$ cat src/rtl/control_pkg.sv
// Shared encodings for the multicycle main control FSM: opcodes, states,
// datapath select codes and the decoded control word.
package control_pkg;

  localparam logic [5:0] OP_R     = 6'd4;
  localparam logic [5:0] OP_ADDIU = 6'd12;
  localparam logic [5:0] OP_SUBIU = 6'd13;
  localparam logic [5:0] OP_SW    = 6'd16;
  localparam logic [5:0] OP_LW    = 6'd17;
  localparam logic [5:0] OP_BEQ   = 6'd19;
  localparam logic [5:0] OP_J     = 6'd28;

  localparam logic [3:0] S_IDLE     = 4'd0;
  localparam logic [3:0] S_FETCH    = 4'd1;
  localparam logic [3:0] S_DECODE   = 4'd2;
  localparam logic [3:0] S_EXEC_R   = 4'd3;
  localparam logic [3:0] S_EXEC_I   = 4'd4;
  localparam logic [3:0] S_ALU_WB   = 4'd5;
  localparam logic [3:0] S_MEM_ADDR = 4'd6;
  localparam logic [3:0] S_MEM_RD   = 4'd7;
  localparam logic [3:0] S_MEM_WB   = 4'd8;
  localparam logic [3:0] S_MEM_WR   = 4'd9;
  localparam logic [3:0] S_BRANCH   = 4'd10;
  localparam logic [3:0] S_JUMP     = 4'd11;
  localparam logic [3:0] S_TRAP     = 4'd12;

  localparam logic [1:0] ALU_SUB   = 2'b00;
  localparam logic [1:0] ALU_ADD   = 2'b01;
  localparam logic [1:0] ALU_FUNCT = 2'b10;

  localparam logic [1:0] SRCB_REG   = 2'b00;
  localparam logic [1:0] SRCB_FOUR  = 2'b01;
  localparam logic [1:0] SRCB_IMM   = 2'b10;
  localparam logic [1:0] SRCB_IMMSH = 2'b11;

  localparam logic [1:0] PCS_ALU    = 2'b00;
  localparam logic [1:0] PCS_ALUOUT = 2'b01;
  localparam logic [1:0] PCS_JUMP   = 2'b10;

  localparam logic [1:0] TC_NONE    = 2'b00;
  localparam logic [1:0] TC_ILLEGAL = 2'b01;
  localparam logic [1:0] TC_TIMEOUT = 2'b10;

  typedef struct packed {
    logic       pcWrite;
    logic       pcWriteCond;
    logic       iorD;
    logic       irWrite;
    logic       memRead;
    logic       memWrite;
    logic       memtoReg;
    logic       regDst;
    logic       regWrite;
    logic       aluSrcA;
    logic [1:0] aluSrcB;
    logic [1:0] aluOp;
    logic [1:0] pcSource;
    logic       instrDone;
  } ctrl_t;

endpackage

$ cat src/rtl/mem_wait_timer.sv
// Counts consecutive not-ready cycles of a memory access and flags the cycle
// in which the wait budget would be exhausted.
module mem_wait_timer
  import control_pkg::*;
#(
  parameter int MEM_TIMEOUT = 16,
  parameter int CNT_W       = 5
) (
  input  logic clk,
  input  logic rst_n,
  input  logic waiting,
  input  logic ready,
  output logic expired
);

  logic [CNT_W-1:0] cnt;

  // expired fires on the MEM_TIMEOUT-th not-ready cycle; ready in that cycle wins
  assign expired = waiting && !ready && (cnt == CNT_W'(MEM_TIMEOUT - 1));

  always_ff @(posedge clk) begin
    if (!rst_n || !waiting || ready || expired) cnt <= '0;
    else                                         cnt <= cnt + 1'b1;
  end

endmodule

$ cat src/rtl/multicycle_control.sv
// Moore-style main control for the multicycle datapath: sequences fetch,
// decode, execute, memory and write-back, with memory stall and trap handling.
module multicycle_control
  import control_pkg::*;
#(
  parameter int OPCODE_W    = 6,
  parameter int ALUOP_W     = 2,
  parameter int MEM_TIMEOUT = 16,
  parameter int CNT_W       = 5
) (
  input  logic                clk,
  input  logic                rst_n,
  input  logic                Run,
  input  logic [OPCODE_W-1:0] OpCode,
  input  logic                Zero,
  input  logic                MemReady,
  output logic                PCWrite,
  output logic                PCWriteCond,
  output logic                IorD,
  output logic                IRWrite,
  output logic                MemRead,
  output logic                MemWrite,
  output logic                MemtoReg,
  output logic                RegDst,
  output logic                RegWrite,
  output logic                ALUSrcA,
  output logic [1:0]          ALUSrcB,
  output logic [ALUOP_W-1:0]  ALUOp,
  output logic [1:0]          PCSource,
  output logic                InstrDone,
  output logic                Trap,
  output logic [1:0]          TrapCause
);

  logic [3:0] state, nextState;
  logic [1:0] trapCause;
  logic       waiting, expired;
  logic       isR, isAddiu, isSubiu, isSw, isLw, isBeq, isJ;
  ctrl_t      ctl;

  // Zero only qualifies PCWriteCond inside the datapath
  logic unusedZero;
  assign unusedZero = Zero;

  assign isR     = (OpCode == OPCODE_W'(OP_R));
  assign isAddiu = (OpCode == OPCODE_W'(OP_ADDIU));
  assign isSubiu = (OpCode == OPCODE_W'(OP_SUBIU));
  assign isSw    = (OpCode == OPCODE_W'(OP_SW));
  assign isLw    = (OpCode == OPCODE_W'(OP_LW));
  assign isBeq   = (OpCode == OPCODE_W'(OP_BEQ));
  assign isJ     = (OpCode == OPCODE_W'(OP_J));

  assign waiting = (state == S_FETCH) || (state == S_MEM_RD) || (state == S_MEM_WR);

  mem_wait_timer #(.MEM_TIMEOUT(MEM_TIMEOUT), .CNT_W(CNT_W)) uTimer (
    .clk     (clk),
    .rst_n   (rst_n),
    .waiting (waiting),
    .ready   (MemReady),
    .expired (expired)
  );

  always_comb begin
    nextState = state;
    case (state)
      S_IDLE:   if (Run) nextState = S_FETCH;
      S_FETCH:  if (MemReady) nextState = S_DECODE;
                else if (expired) nextState = S_TRAP;
      S_DECODE: begin
        if (isR)                   nextState = S_EXEC_R;
        else if (isAddiu || isSubiu) nextState = S_EXEC_I;
        else if (isLw || isSw)     nextState = S_MEM_ADDR;
        else if (isBeq)            nextState = S_BRANCH;
        else if (isJ)              nextState = S_JUMP;
        else                       nextState = S_TRAP;
      end
      S_EXEC_R, S_EXEC_I: nextState = S_ALU_WB;
      S_MEM_ADDR: nextState = isLw ? S_MEM_RD : S_MEM_WR;
      S_MEM_RD: if (MemReady) nextState = S_MEM_WB;
                else if (expired) nextState = S_TRAP;
      S_MEM_WR: if (MemReady) nextState = Run ? S_FETCH : S_IDLE;
                else if (expired) nextState = S_TRAP;
      S_ALU_WB, S_MEM_WB, S_BRANCH, S_JUMP: nextState = Run ? S_FETCH : S_IDLE;
      S_TRAP:   nextState = S_TRAP;
      default:  nextState = S_IDLE;
    endcase
  end

  always_ff @(posedge clk) begin
    if (!rst_n) begin
      state     <= S_IDLE;
      trapCause <= TC_NONE;
    end else begin
      state <= nextState;
      // only DECODE can trap on an opcode; every other trap entry is a wait timeout
      if (state != S_TRAP && nextState == S_TRAP)
        trapCause <= (state == S_DECODE) ? TC_ILLEGAL : TC_TIMEOUT;
    end
  end

  always_comb begin
    ctl = '0;
    case (state)
      S_FETCH: begin
        ctl.memRead  = 1'b1;
        ctl.aluSrcB  = SRCB_FOUR;
        ctl.aluOp    = ALU_ADD;
        ctl.pcSource = PCS_ALU;
        ctl.irWrite  = MemReady;
        ctl.pcWrite  = MemReady;
      end
      S_DECODE: begin
        ctl.aluSrcB = SRCB_IMMSH;
        ctl.aluOp   = ALU_ADD;
      end
      S_EXEC_R: begin
        ctl.aluSrcA = 1'b1;
        ctl.aluSrcB = SRCB_REG;
        ctl.aluOp   = ALU_FUNCT;
      end
      S_EXEC_I: begin
        ctl.aluSrcA = 1'b1;
        ctl.aluSrcB = SRCB_IMM;
        ctl.aluOp   = isSubiu ? ALU_SUB : ALU_ADD;
      end
      S_ALU_WB: begin
        ctl.regWrite  = 1'b1;
        ctl.regDst    = isR;
        ctl.instrDone = 1'b1;
      end
      S_MEM_ADDR: begin
        ctl.aluSrcA = 1'b1;
        ctl.aluSrcB = SRCB_IMM;
        ctl.aluOp   = ALU_ADD;
      end
      S_MEM_RD: begin
        ctl.memRead = 1'b1;
        ctl.iorD    = 1'b1;
      end
      S_MEM_WB: begin
        ctl.regWrite  = 1'b1;
        ctl.memtoReg  = 1'b1;
        ctl.instrDone = 1'b1;
      end
      S_MEM_WR: begin
        ctl.memWrite  = 1'b1;
        ctl.iorD      = 1'b1;
        ctl.instrDone = MemReady;
      end
      S_BRANCH: begin
        ctl.aluSrcA     = 1'b1;
        ctl.aluSrcB     = SRCB_REG;
        ctl.aluOp       = ALU_SUB;
        ctl.pcWriteCond = 1'b1;
        ctl.pcSource    = PCS_ALUOUT;
        ctl.instrDone   = 1'b1;
      end
      S_JUMP: begin
        ctl.pcWrite   = 1'b1;
        ctl.pcSource  = PCS_JUMP;
        ctl.instrDone = 1'b1;
      end
      default: ctl = '0;
    endcase
  end

  assign PCWrite     = ctl.pcWrite;
  assign PCWriteCond = ctl.pcWriteCond;
  assign IorD        = ctl.iorD;
  assign IRWrite     = ctl.irWrite;
  assign MemRead     = ctl.memRead;
  assign MemWrite    = ctl.memWrite;
  assign MemtoReg    = ctl.memtoReg;
  assign RegDst      = ctl.regDst;
  assign RegWrite    = ctl.regWrite;
  assign ALUSrcA     = ctl.aluSrcA;
  assign ALUSrcB     = ctl.aluSrcB;
  assign ALUOp       = ALUOP_W'(ctl.aluOp);
  assign PCSource    = ctl.pcSource;
  assign InstrDone   = ctl.instrDone;
  assign Trap        = (state == S_TRAP);
  assign TrapCause   = trapCause;

endmodule

$ cat config.mk
export PLATFORM = asap7
export DESIGN_NAME = multicycle_control
export DESIGN_NICKNAME = d
export VERILOG_FILES = /design/src/rtl/control_pkg.sv /design/src/rtl/mem_wait_timer.sv /design/src/rtl/multicycle_control.sv
export SDC_FILE = /design/constraint.sdc
export NUM_CORES = 1
export LEC_CHECK = 0
export BUFFER_PORTS_ARGS = -buffer_cell BUFx2_ASAP7_75t_R
export CELL_PAD_IN_SITES_DETAIL_PLACEMENT = 2
export CELL_PAD_IN_SITES_GLOBAL_PLACEMENT = 2
export CORE_MARGIN = 1
export CORE_UTILIZATION = 31
export CORNER = BC
export DETAILED_ROUTE_END_ITERATION = 8
export GPL_TIMING_DRIVEN = 0
export MAX_ROUTING_LAYER = M5
export PLACE_DENSITY_LB_ADDON = 0.1
export SLEW_MARGIN = 40
export SYNTH_ARGS = -nofsm -noshare
export SYNTH_HDL_FRONTEND = slang
export SYNTH_SLANG_ARGS = --single-unit
$ cat constraint.sdc
# times in ps, capacitances in fF
create_clock -name clk -period 270 [get_ports clk]
set_input_delay 27 -clock clk [delete_from_list [all_inputs] [get_ports clk]]
set_output_delay 27 -clock clk [all_outputs]
set_load 0.5 [all_outputs]
[Word-level counts from Yosys, hierarchy flattened]
Index checks and enable logic that the tools add are counted.
Storage, ports and cells
  bits in registers: 11
  bits of input ports: 11
  output and inout bits: 20
  logic and storage cells: 74
Cells by class
  add/subtract/negate cells: 1
  eq/ne operators: 22
  mux-type cells: 28
  reduce and logical (&&, ||, !) cells: 20
Operators by type and width (number)
  two-way mux 4 bit: 9
  case mux 4 bit (9 select lines): 1
  equality test 4 bit (second input constant): 6
  equality test 6 x 5 -> 1 bit (second input constant): 4
  case mux 4 bit (5 select lines): 1
  equality test 4 x 3 -> 1 bit (second input constant): 4
  equality test 6 x 4 -> 1 bit (second input constant): 2
  two-way mux 1 bit: 11
  equality test 4 x 2 -> 1 bit (second input constant): 2
  OR reduction 2 bit: 4
  OR reduction 4 bit: 2
  logical OR 1 bit: 7
  equality test 6 x 3 -> 1 bit (second input constant): 1
  two-way mux 3 bit: 2
  adder 5 x 1 -> 5 bit (second input constant): 1
  equality test 5 x 4 -> 1 bit (second input constant): 1
  equality test 4 x 1 -> 1 bit (second input constant): 1
  zero test 4 bit: 1
  != test 4 bit (second input constant): 1
  case mux 1 bit (2 select lines): 2
  case mux 2 bit (2 select lines): 1
  logical AND 1 bit: 3
  zero test 1 bit: 3
  two-way mux 2 bit: 1

[Longest topological paths before layout]
Gate-level depths: netlist (run 1).
  depth in word-level cells: 10
  gate-level depth with buffers: 7
  depth with buffers taken out: 6

[Modules after synthesis]
A second synthesis (run 1) with hierarchy kept.
Unflattened totals
  cells, all modules: 143
  area, all modules: 15.236 µm²
By module, submodules not included
  multicycle_control: times used 1, cells an instance 123, area an instance 12.451 µm²
  mem_wait_timer: times used 1, cells an instance 20, area an instance 2.785 µm²

[Least setup slack after synthesis (run 1)]
Ideal clock, no wire load.
  kind: flip-flop to flip-flop
  start: reg state[2]
  end: reg trapCause[0] (netlist: TrapCause[0])
  setup time: 15.1 ps
  arrival: 182.8 ps
  required time: 254.9 ps
  setup slack: 72.0 ps
  stages on the path, launching flop included: 7
  path buffers: 0
  cell sequence: DFFHQNx1 INVx1 AND4x1 AO221x1 OA33x2 AND4x2 AO21x1
On the way
  longest elaborated chain between the ends: 10
  elaborated cells between the ends (all ways): 29
  those cells by class: 14 x eq/ne; 7 x mux; 8 x reduce/logical
Ends and longest elaborated chain
  start, declared: RTL line multicycle_control.sv:35  | logic [3:0] state, nextState;
  start signal, assigned: RTL line multicycle_control.sv:94  | state <= nextState;
  equality test 4 x 1 -> 1 bit / equality test 4 x 3 -> 1 bit (equally long branches): RTL line multicycle_control.sv:53, multicycle_control.sv:65
  logical OR 1 bit (2 in series): RTL line multicycle_control.sv:53  | assign waiting = (state == S_FETCH) || (state == S_MEM_RD) || (state == S_MEM_WR);
  logical AND 1 bit (2 in series): RTL line mem_wait_timer.sv:19  | assign expired = waiting && !ready && (cnt == CNT_W'(MEM_TIMEOUT - 1));
  two-way mux 4 bit: RTL line multicycle_control.sv:68, multicycle_control.sv:80, multicycle_control.sv:82
  two-way mux 4 bit (on tied branches): RTL line multicycle_control.sv:81, multicycle_control.sv:67, multicycle_control.sv:79
  case mux 4 bit (9 select lines): RTL line multicycle_control.sv:65  | case (state)
  equality test 4 bit: RTL line multicycle_control.sv:96  | if (state != S_TRAP && nextState == S_TRAP)
  logical AND 1 bit: RTL line multicycle_control.sv:96
  end signal, assigned: RTL line multicycle_control.sv:97  | trapCause <= (state == S_DECODE) ? TC_ILLEGAL : TC_TIMEOUT;
  end, declared: RTL line multicycle_control.sv:36  | logic [1:0] trapCause;
Parallel ways exist; a longest one is shown, timed or not.
A chain may end at the register's enable or synchronous reset.

[Worst setup path after layout (run 1)]
  start: reg state[0]
  end: out PCWrite
On the way
  longest elaborated chain between the ends: 2
  elaborated cells between the ends (all ways): 3
  those cells by class: 2 x eq/ne; 1 x mux
Ends and longest elaborated chain
  equality test 4 bit / equality test 4 x 1 -> 1 bit (equally long branches): RTL line multicycle_control.sv:103  | case (state)
  case mux 1 bit (2 select lines) (*): RTL line multicycle_control.sv:103
  end, declared: RTL line multicycle_control.sv:17  | output logic PCWrite,
Mark *: on every way between the ends. The rest lies on a longest branch, timed or not.

==> flow_results.org, run 1 <==
** Logic synthesis
- After synthesis, the netlist uses 34 different library cells.
- Synth warn :: 1
- Summed instance area of the synthesized netlist :: 14.3 um^2
- Synthesis inferred 11 register bits.
- Most common library cells after synthesis :: INVx1_ASAP7_75t_R (17), AND2x2_ASAP7_75t_R (12), AND3x1_ASAP7_75t_R (12), AO21x1_ASAP7_75t_R (12), DFFHQNx1_ASAP7_75t_R (11)
- Average cell area after synthesis :: 0.112 um^2
- Most frequent cell after synthesis :: INVx1_ASAP7_75t_R
- Simple-gate area share of the yosys netlist :: 0.368
- After synthesis, the share of flip-flops with an asynchronous set or reset is 0.
- Synthesis produced a netlist with a net count of 138.
- Cell accounting for the most synthesized area :: DFFHQNx1_ASAP7_75t_R
- Sequential element share of the synthesized area :: 0.225
- Xor-xnor portion of the synthesized cell area :: 0.0347
- By area the synthesized netlist is led by DFFHQNx1_ASAP7_75t_R (22%), AND2x2_ASAP7_75t_R (7.4%), AND3x1_ASAP7_75t_R (7.4%).
- Dominant combinational cell family by area after synthesis :: simple AND/OR/NAND/NOR gates
- The compound-gate portion of the synthesized area was 0.267.
- Of the total synthesized cell area, the portion taken by full adders, half adders and majority gates is 0.
- The cell count after synthesis came out at 127.
- For this run, the leading register cell type out of synthesis is DFFHQNx1_ASAP7_75t_R.
- Of the post-synthesis cell area, the dominant cell type holds 0.225.

** Clocking
- The longest clock path from root to sink contains 2 buffers.
- After clock tree synthesis, the clock-pin slew on the worst setup and hold paths is 17 ps.
- H-tree depth :: 1
- For the worst-skew pair, the clock arrives at the later sink with an insertion delay of 31 ps.
- In this run, post-CTS repair resized a total of 0 instances.
- For this design, the CTS-stage hold fixing added 0 buffers.
- Setup Buffers After CTS :: 0
- CTS tree :: built
- The number of clock buffers added by TritonCTS is 3.
- Clock sink total :: 11
- Clock root cell :: BUFx2_ASAP7_75t_R

** Worst setup path
- Ordered cell list for the critical path :: BUFx2, INVx1, AND2x2, AND4x1, OR2x2, BUFx2
- Critical Path RT :: 243 ps
- Critical-path top delay cell :: DFFHQNx1_ASAP7_75t_R
- Crit path arrival time :: 215 ps
- CP peak stage delay :: 53 ps
- Category of the critical setup timing path :: flip-flop to output pin
- Setup crit start kind :: flip-flop
- Total buffers and inverters traversed by the critical path :: 3
- The most numerous cell type found on the critical path is BUFx2_ASAP7_75t_R.
- On the critical path the largest part of the delay comes from simple AND/OR/NAND/NOR gates.
- The worst setup path is captured at an output pin.
- In this run the worst path has a maximum fanout of 10.

** Route
- Final Routed Wirelength :: 360 um
- The routed design uses 176 um of M3 wire.
- The detailed router placed 1,257 vias in this run.
- The detailed router finished its first iteration with 13 violations.
- After detailed routing, the average wire length per cell comes to 1.75 um.
- After detailed routing, the number of remaining DRC violations is 0.
- Using the TritonRoute via totals, the vias-per-cell ratio works out to 6.10.
- After detailed routing, the M4 layer carries 13 um of wire.
- Number of nets still failing antenna checks after routing :: 0
- In the final routing, the length of wire on M2 measures 150 um.
- Drt first pass iters :: 2

** Timing
- The worst path in the final design needs a cycle of 242 ps, including I/O delays and setup.
- Slew Limit Headroom :: 0.858
- Portion of the clock cycle consumed by the worst path in the final layout :: 0.895
- Setup repair after global routing left no endpoint under its margin.
- The number of pins with negative max-slew slack in the final report came to 0.
- Fmax achieved :: 4140 MHz
- At the pin with the least slew margin, the transition time is 45.4 ps.
- Final setup violating endpoints :: 0
- Final hold violation count :: 0
- Post-route setup TNS :: 0 ps
- Across the routed clock network, the largest skew measured is 2.28 ps.

** Pwr
- Reported net switching power :: 0.0592 mW
- Of the total power, the share spent switching nets is 0.299.
- Of the total power, the clock network draws 0.316.
- Design Power :: 0.198 mW
- Power spread over the standard cell area amounts to 10,900 nW/um^2.
- Cell leakage power :: 12.1 nW
- Of the total power, registers draw 0.349.
- The worst-case IR drop observed on VDD is 1740 uV.
- Internal power comes to 0.139 mW.
- Combinational power share :: 0.336

** Global route
- GRT Resource Usage Total :: 0.0771
- For this run the aggregate overflow at the end of global routing stands at 0.
- Entering global routing, the biggest net connects 11 pins.
- The number of global-route vias before repair was 1,274.
- First-pass GRT wire length :: 585 um

** Floorplanning
- Die outline area :: 77.2 um^2
- Std cell rows :: 24
- The initial utilization of the core area, before any placement, comes to 0.326.
- Pin placement for this block handled 31 I/O pins.
- The die is 8.79 um tall.
- Std-Cell Core Area :: 43.7 um^2
- Die outline width :: 8.79 um

** Layout
- At the end of the flow the core is filled with cells to 0.414.
- After the last flow step, the layout net total stands at 170.
- Antenna diode count :: 0
- Of the cells placed in the final design, the portion with a size suffix greater than 1 is 0.456.
- Relative to the synthesized area, the layout overhead comes to 26.8%.

** Placed design
- In this run the tool buffered the top-level ports with 27 buffer cells.
- At the end of routability-driven placement, the weighted congestion stood at 0.495.
- After legalization and detailed placement, the total HPWL measured 292 um.

** Worst hold path
- The min-delay analysis places its worst path in the category input pin to flip-flop.

** Flow run
- The tool flagged a number of max-cap violations equal to 0.

** Outcome
- Outcome :: finished, final reports clean
## sequential cells by signal, indices dropped and copies added (netlist names)
register,cells
TrapCause,2
state,4
uTimer.cnt,5
## per-layer routing
metal / vias to the layer above / GRT usage / share of wire
M1: 513 / - / -
M2: 678 / 0.130 / 0.42
M3: 42 / 0.114 / 0.49
M4: 24 / 0.0166 / 0.036
M5: 0 / 0.0269 / 0.053
M6: 0 / - / 0
M7: - / - / 0
## worst paths after layout
path	from	to	cells past startpoint	slack (ps)
max	state[0]$_SDFF_PN0_	PCWrite	6	28
min	rst_n	uTimer.cnt[1]$_SDFF_PP0_	2	15
max reg2reg	state[2]$_SDFF_PN0_	TrapCause[0]$_SDFFE_PN0P_	6	61
min reg2reg	uTimer.cnt[4]$_SDFF_PP0_	uTimer.cnt[4]$_SDFF_PP0_	2	41
## worst register-to-register path, stage delays in order, from the launching register on
cell and delay [ps]:
DFFHQNx1_ASAP7_75t_R 54, INVx1_ASAP7_75t_R 33, AND4x1_ASAP7_75t_R 32, AO221x1_ASAP7_75t_R 22
OA33x2_ASAP7_75t_R 24, AND4x2_ASAP7_75t_R 26, AO21x1_ASAP7_75t_R 12
## layout make-up
cell class	count	area (um^2)
Buffer	8	0.773
Tap cell	48	1.40
Clock buffer	4	0.452
Sequential cell	11	3.21
Inverter	17	0.744
Multi-Input combinational cell	91	9.55
Fill cell	292	25.6
Timing Repair Buffer	27	1.97
## through the flow
step                      cell area, um^2  cells  setup slack [ps]  hold WS [ps]
final                                18.1    206              28.4          14.7
after global routing                 18.1    206              20.8          13.7
after CTS                            18.1    206              26.5          14.4
after detailed placement             17.6    202              55.8          41.3
after global placement               17.6    202              55.9          40.6
after floorplan                      14.3    127              72.0          38.9
## cells by family (layout without fill, tap and decap cells)
kind of cell    count (synthesis)  in the layout
compound gates                 32             32
xor+xnor                        3              3
buf+inv                        25             56
flops                          11             11
simple gates                   56             56
## power groups by stage
stage / registers [mW] / logic, mW / clock network [mW]
final: 0.0690 / 0.0664 / 0.0625
after global routing: 0.0692 / 0.0698 / 0.0657
after CTS: 0.0692 / 0.0671 / 0.0633
after detailed placement: 0.0714 / 0.0669 / 0
after global placement: 0.0713 / 0.0660 / 0
after floorplan: 0.0707 / 0.0493 / 0
## placed cells by master, fill, tap and decap left out, drive strengths merged, types with 4 or more instances in the layout
cell	n
AND2	12
AND3	12
AND4	5
AO21	12
BUF	39
DFFHQN	11
INV	17
NAND2	7
NOR2	4
OA21	5
OR3	5
OR4	5
Note: power is estimated with default switching activity, not from simulation.
==> inputs of run 2 (changes only) <==
--- a/config.mk
+++ b/config.mk
@@ -12,9 +12,8 @@
 export CORE_UTILIZATION = 31
 export CORNER = BC
 export DETAILED_ROUTE_END_ITERATION = 8
-export GPL_TIMING_DRIVEN = 0
 export MAX_ROUTING_LAYER = M5
-export PLACE_DENSITY_LB_ADDON = 0.1
+export PLACE_DENSITY = 0.86
 export SLEW_MARGIN = 40
 export SYNTH_ARGS = -nofsm -noshare
 export SYNTH_HDL_FRONTEND = slang
==> run 2 against run 1 <==
Flip-flop and latch count unchanged; final cell count down 0.97%; clock-buffer cell count unchanged; clock skew down 0.32 ps; maximum frequency down 1.3%; core utilization down 1.0 points; sequential power up 3.9%.
==> flow_results.org, run 2 (synthesized netlist as in run 1, its figures left out) <==
** Global route
- The global-route total usage across every layer came to 0.0804 (was 0.0771).
- First-pass GRT wire length :: 618 um (was 585 um)
- Overall overflow remaining after global route :: 0 (unchanged)
- The number of global-route vias before repair came to 1,350 (was 1,274).
- The maximum number of pins on one net before global-route repair is 16 (was 11).

** Route
- The first-iteration detailed-routing DRC count is 35 (was 13).
- The number of vias in the routed layout was 1,210 (was 1,257).
- The first-pass iteration count of the detailed router was 4 (was 2).
- DRC violations left :: 0 (unchanged)
- The sum of routed wire length over all layers is 366 um (was 360 um).
- Vias per cell :: 5.93 (was 6.10)
- Number of nets still failing antenna checks after routing :: 0 (unchanged)
- The M4 wire length was 12 um (was 13 um).
- The amount of wire on M3 after detailed routing came to 200 um (was 176 um).
- The M2 wire length was 136 um (was 150 um).
- Average detailed-routed wire length per instance :: 1.79 um (was 1.75 um)

** Worst setup path
- The required time at the endpoint of the critical path is 243 ps (about the same).
- The category of the worst setup path capture point is an output pin (unchanged).
- The top fanout value on the critical path came to 15 (was 10).
- The end of the worst register-to-register path was TrapCause[0]$_SDFFE_PN0P_ (unchanged).
- Category of the critical setup timing path :: flip-flop to output pin (unchanged)
- Crit path arrival time :: 218 ps (was 215 ps)
- Worst-case reg-to-reg path depth :: 6 (unchanged)
- The slack of the worst reg-to-reg path was 56 ps (was 61 ps).
- Startpoint of the worst-slack reg-to-reg timing path :: state[1]$_SDFF_PN0_ (was state[2]$_SDFF_PN0_)
- The type of origin of the critical path is a flip-flop (unchanged).

** Clocking
- Setup Buffers After CTS :: 0 (unchanged)
- The number of levels the H-tree was split into was 1 (unchanged).
- Worst-path clk slew :: 16 ps (was 17 ps)
- Longest Clk Path Bufs :: 2 (unchanged)
- CTS tree :: built (unchanged)
- Resized cells post-CTS :: 0 (unchanged)
- The number of sinks handled by clock tree synthesis is 11 (unchanged).
- The CTS buffer count was 3 (unchanged).
- The insertion delay to the later sink of the worst-skew pair came to 30 ps (was 31 ps).
- The number of hold-repair buffers added at the cts stage was 0 (unchanged).
- The buffer type at the clock tree root was BUFx2_ASAP7_75t_R (unchanged).

** Timing
- Slew Limit Headroom :: 0.733 (was 0.858)
- The number of hold violations in the final report came to 0 (unchanged).
- Portion of the clock cycle consumed by the worst path in the final layout :: 0.907 (was 0.895)
- The worst clock skew is 1.96 ps (was 2.28 ps).
- The maximum frequency from static timing analysis came to 4090 MHz (was 4140 MHz).
- Post-route setup TNS :: 0 ps (unchanged)
- Unrepaired setup endpoints after global routing: no (unchanged).
- The number of failing setup endpoints in the final timing report was 0 (unchanged).
- Final worst path period need :: 245 ps (was 242 ps)
- Fin. max-slew vios :: 0 (unchanged)
- The slew at the pin closest to its max-slew limit came to 85.5 ps (was 45.4 ps).

** Placed design
- IO Port Bufs :: 29 (was 27)
- Detailed Place HPWL :: 313 um (was 292 um)
- Gp weighted congestion :: 0.526 (was 0.495)

** Worst hold path
- The critical hold path startpoint is rst_n (unchanged).
- The end point of the worst hold path is uTimer.cnt[1]$_SDFF_PP0_ (unchanged).
- Number of stages on the worst hold path :: 2 (unchanged)
- The class of the tightest hold or removal check is input pin to flip-flop (unchanged).

** Layout
- Register with the most flip-flops :: uTimer.cnt (unchanged)
- Number of filler instances in the final layout :: 300 (was 292)
- Fin util :: 0.404 (was 0.414)
- The fraction of layout instances using a drive strength above 1 is 0.449 (was 0.456).
- The number of inserted diodes came to 0 (unchanged).
- Number of flip-flops under the largest register name :: 5 (unchanged)
- Net count of the finished layout :: 168 (was 170)
- Commonest cells after routing, fill and taps aside :: BUFx2_ASAP7_75t_R (33), INVx1_ASAP7_75t_R (17), AND2x2_ASAP7_75t_R (12), AND3x1_ASAP7_75t_R (12), AO21x1_ASAP7_75t_R (12) (was BUFx2_ASAP7_75t_R (35), INVx1_ASAP7_75t_R (17), AND2x2_ASAP7_75t_R (12), AND3x1_ASAP7_75t_R (12), AO21x1_ASAP7_75t_R (12))
- Area growth syn-to-layout :: 23.7% (was 26.8%)
- The leading cell type in the layout, fill and taps excluded is BUFx2_ASAP7_75t_R (unchanged).

** Pwr
- The worst vdd rail ir drop came to 1390 uV (was 1740 uV).
- Cell leakage power :: 11.5 nW (was 12.1 nW)
- Power per Cell Area :: 9930 nW/um^2 (was 10,900 nW/um^2)

** Floorplanning
- The overall die width was 8.79 um (unchanged).
- Initial standard-cell utilization of the core :: 0.326 (unchanged)
- Std-Cell Core Area :: 43.7 um^2 (unchanged)
- Die Height :: 8.79 um (unchanged)
- The I/O pin count is 31 (unchanged).
- Die outline area :: 77.2 um^2 (unchanged)
- The number of rows created at floorplan came to 24 (unchanged).

** Flow run
- Maxcap violations :: 0 (unchanged)

** Outcome
- Outcome: finished, final reports clean (unchanged).
run 2: cell types whose count changed in the layout (fill, tap and decap cells not counted), sizes merged:
cell | previous run | this run
BUF | 39 | 37
run 2: power breakdown:
part | internal, mW | switching, mW | leakage [nW] | total, mW
Sequential | 0.0652 | 0.00646 | 1.81 | 0.0717
Combinational | 0.0333 | 0.0298 | 9.49 | 0.0631
Clock | 0.0196 | 0.0209 | 0.174 | 0.0406
Total | 0.118 | 0.0572 | 11.5 | 0.175
run 2: layer usage:
| metal | GRT usage | part of all wire |
|---|---|---|
| M2 | 0.118 | 0.37 |
| M3 | 0.143 | 0.55 |
| M4 | 0.0107 | 0.033 |
| M5 | 0.0247 | 0.049 |
| M6 | - | 0 |
| M7 | - | 0 |
run 2: final cells by class:
type / count / area, um^2 / share of cell area
Tap cell: 48 / 1.40 / 0.0793
Inverter: 17 / 0.744 / 0.0421
Timing Repair Buffer: 33 / 2.46 / 0.140
Clock buffer: 4 / 0.292 / 0.0165
Multi-Input combinational cell: 91 / 9.55 / 0.541
Sequential cell: 11 / 3.21 / 0.182
run 2: critical path, stage by stage, from the launching register on:
cell and delay [ps]:
DFFHQNx1_ASAP7_75t_R 70, INVx1_ASAP7_75t_R 21, BUFx3_ASAP7_75t_R 21, AND2x2_ASAP7_75t_R 21, NAND2x1_ASAP7_75t_R 7, OR4x1_ASAP7_75t_R 26, INVx1_ASAP7_75t_R 7, BUFx2_ASAP7_75t_R 12
run 2: through the flow:
stage	instance area, um^2	hold WS [ps]	power, mW	setup slack [ps]	cells
after floorplan	14.3	38.9	0.120	72.0	127
after global placement	17.4	40.4	0.136	55.4	200
after detailed placement	17.4	42.3	0.138	53.2	200
after CTS	17.7	16.6	0.177	25.5	204
after global routing	17.7	15.8	0.181	15.9	204
final	17.7	16.7	0.175	25.2	204
run 2: how the worst max path moves through the flow:
stage	from	end	slack [ps]	cells past startpoint
after floorplan	state[2]$_SDFF_PN0_	TrapCause[0]$_SDFFE_PN0P_	72	6
after detailed placement	state[1]$_SDFF_PN0_	TrapCause[0]$_SDFFE_PN0P_	53	6
final	state[2]$_SDFF_PN0_	RegDst	25	7
after global placement	state[1]$_SDFF_PN0_	TrapCause[0]$_SDFFE_PN0P_	55	6
after CTS	state[2]$_SDFF_PN0_	RegDst	25	7
after global routing	state[2]$_SDFF_PN0_	RegDst	16	7
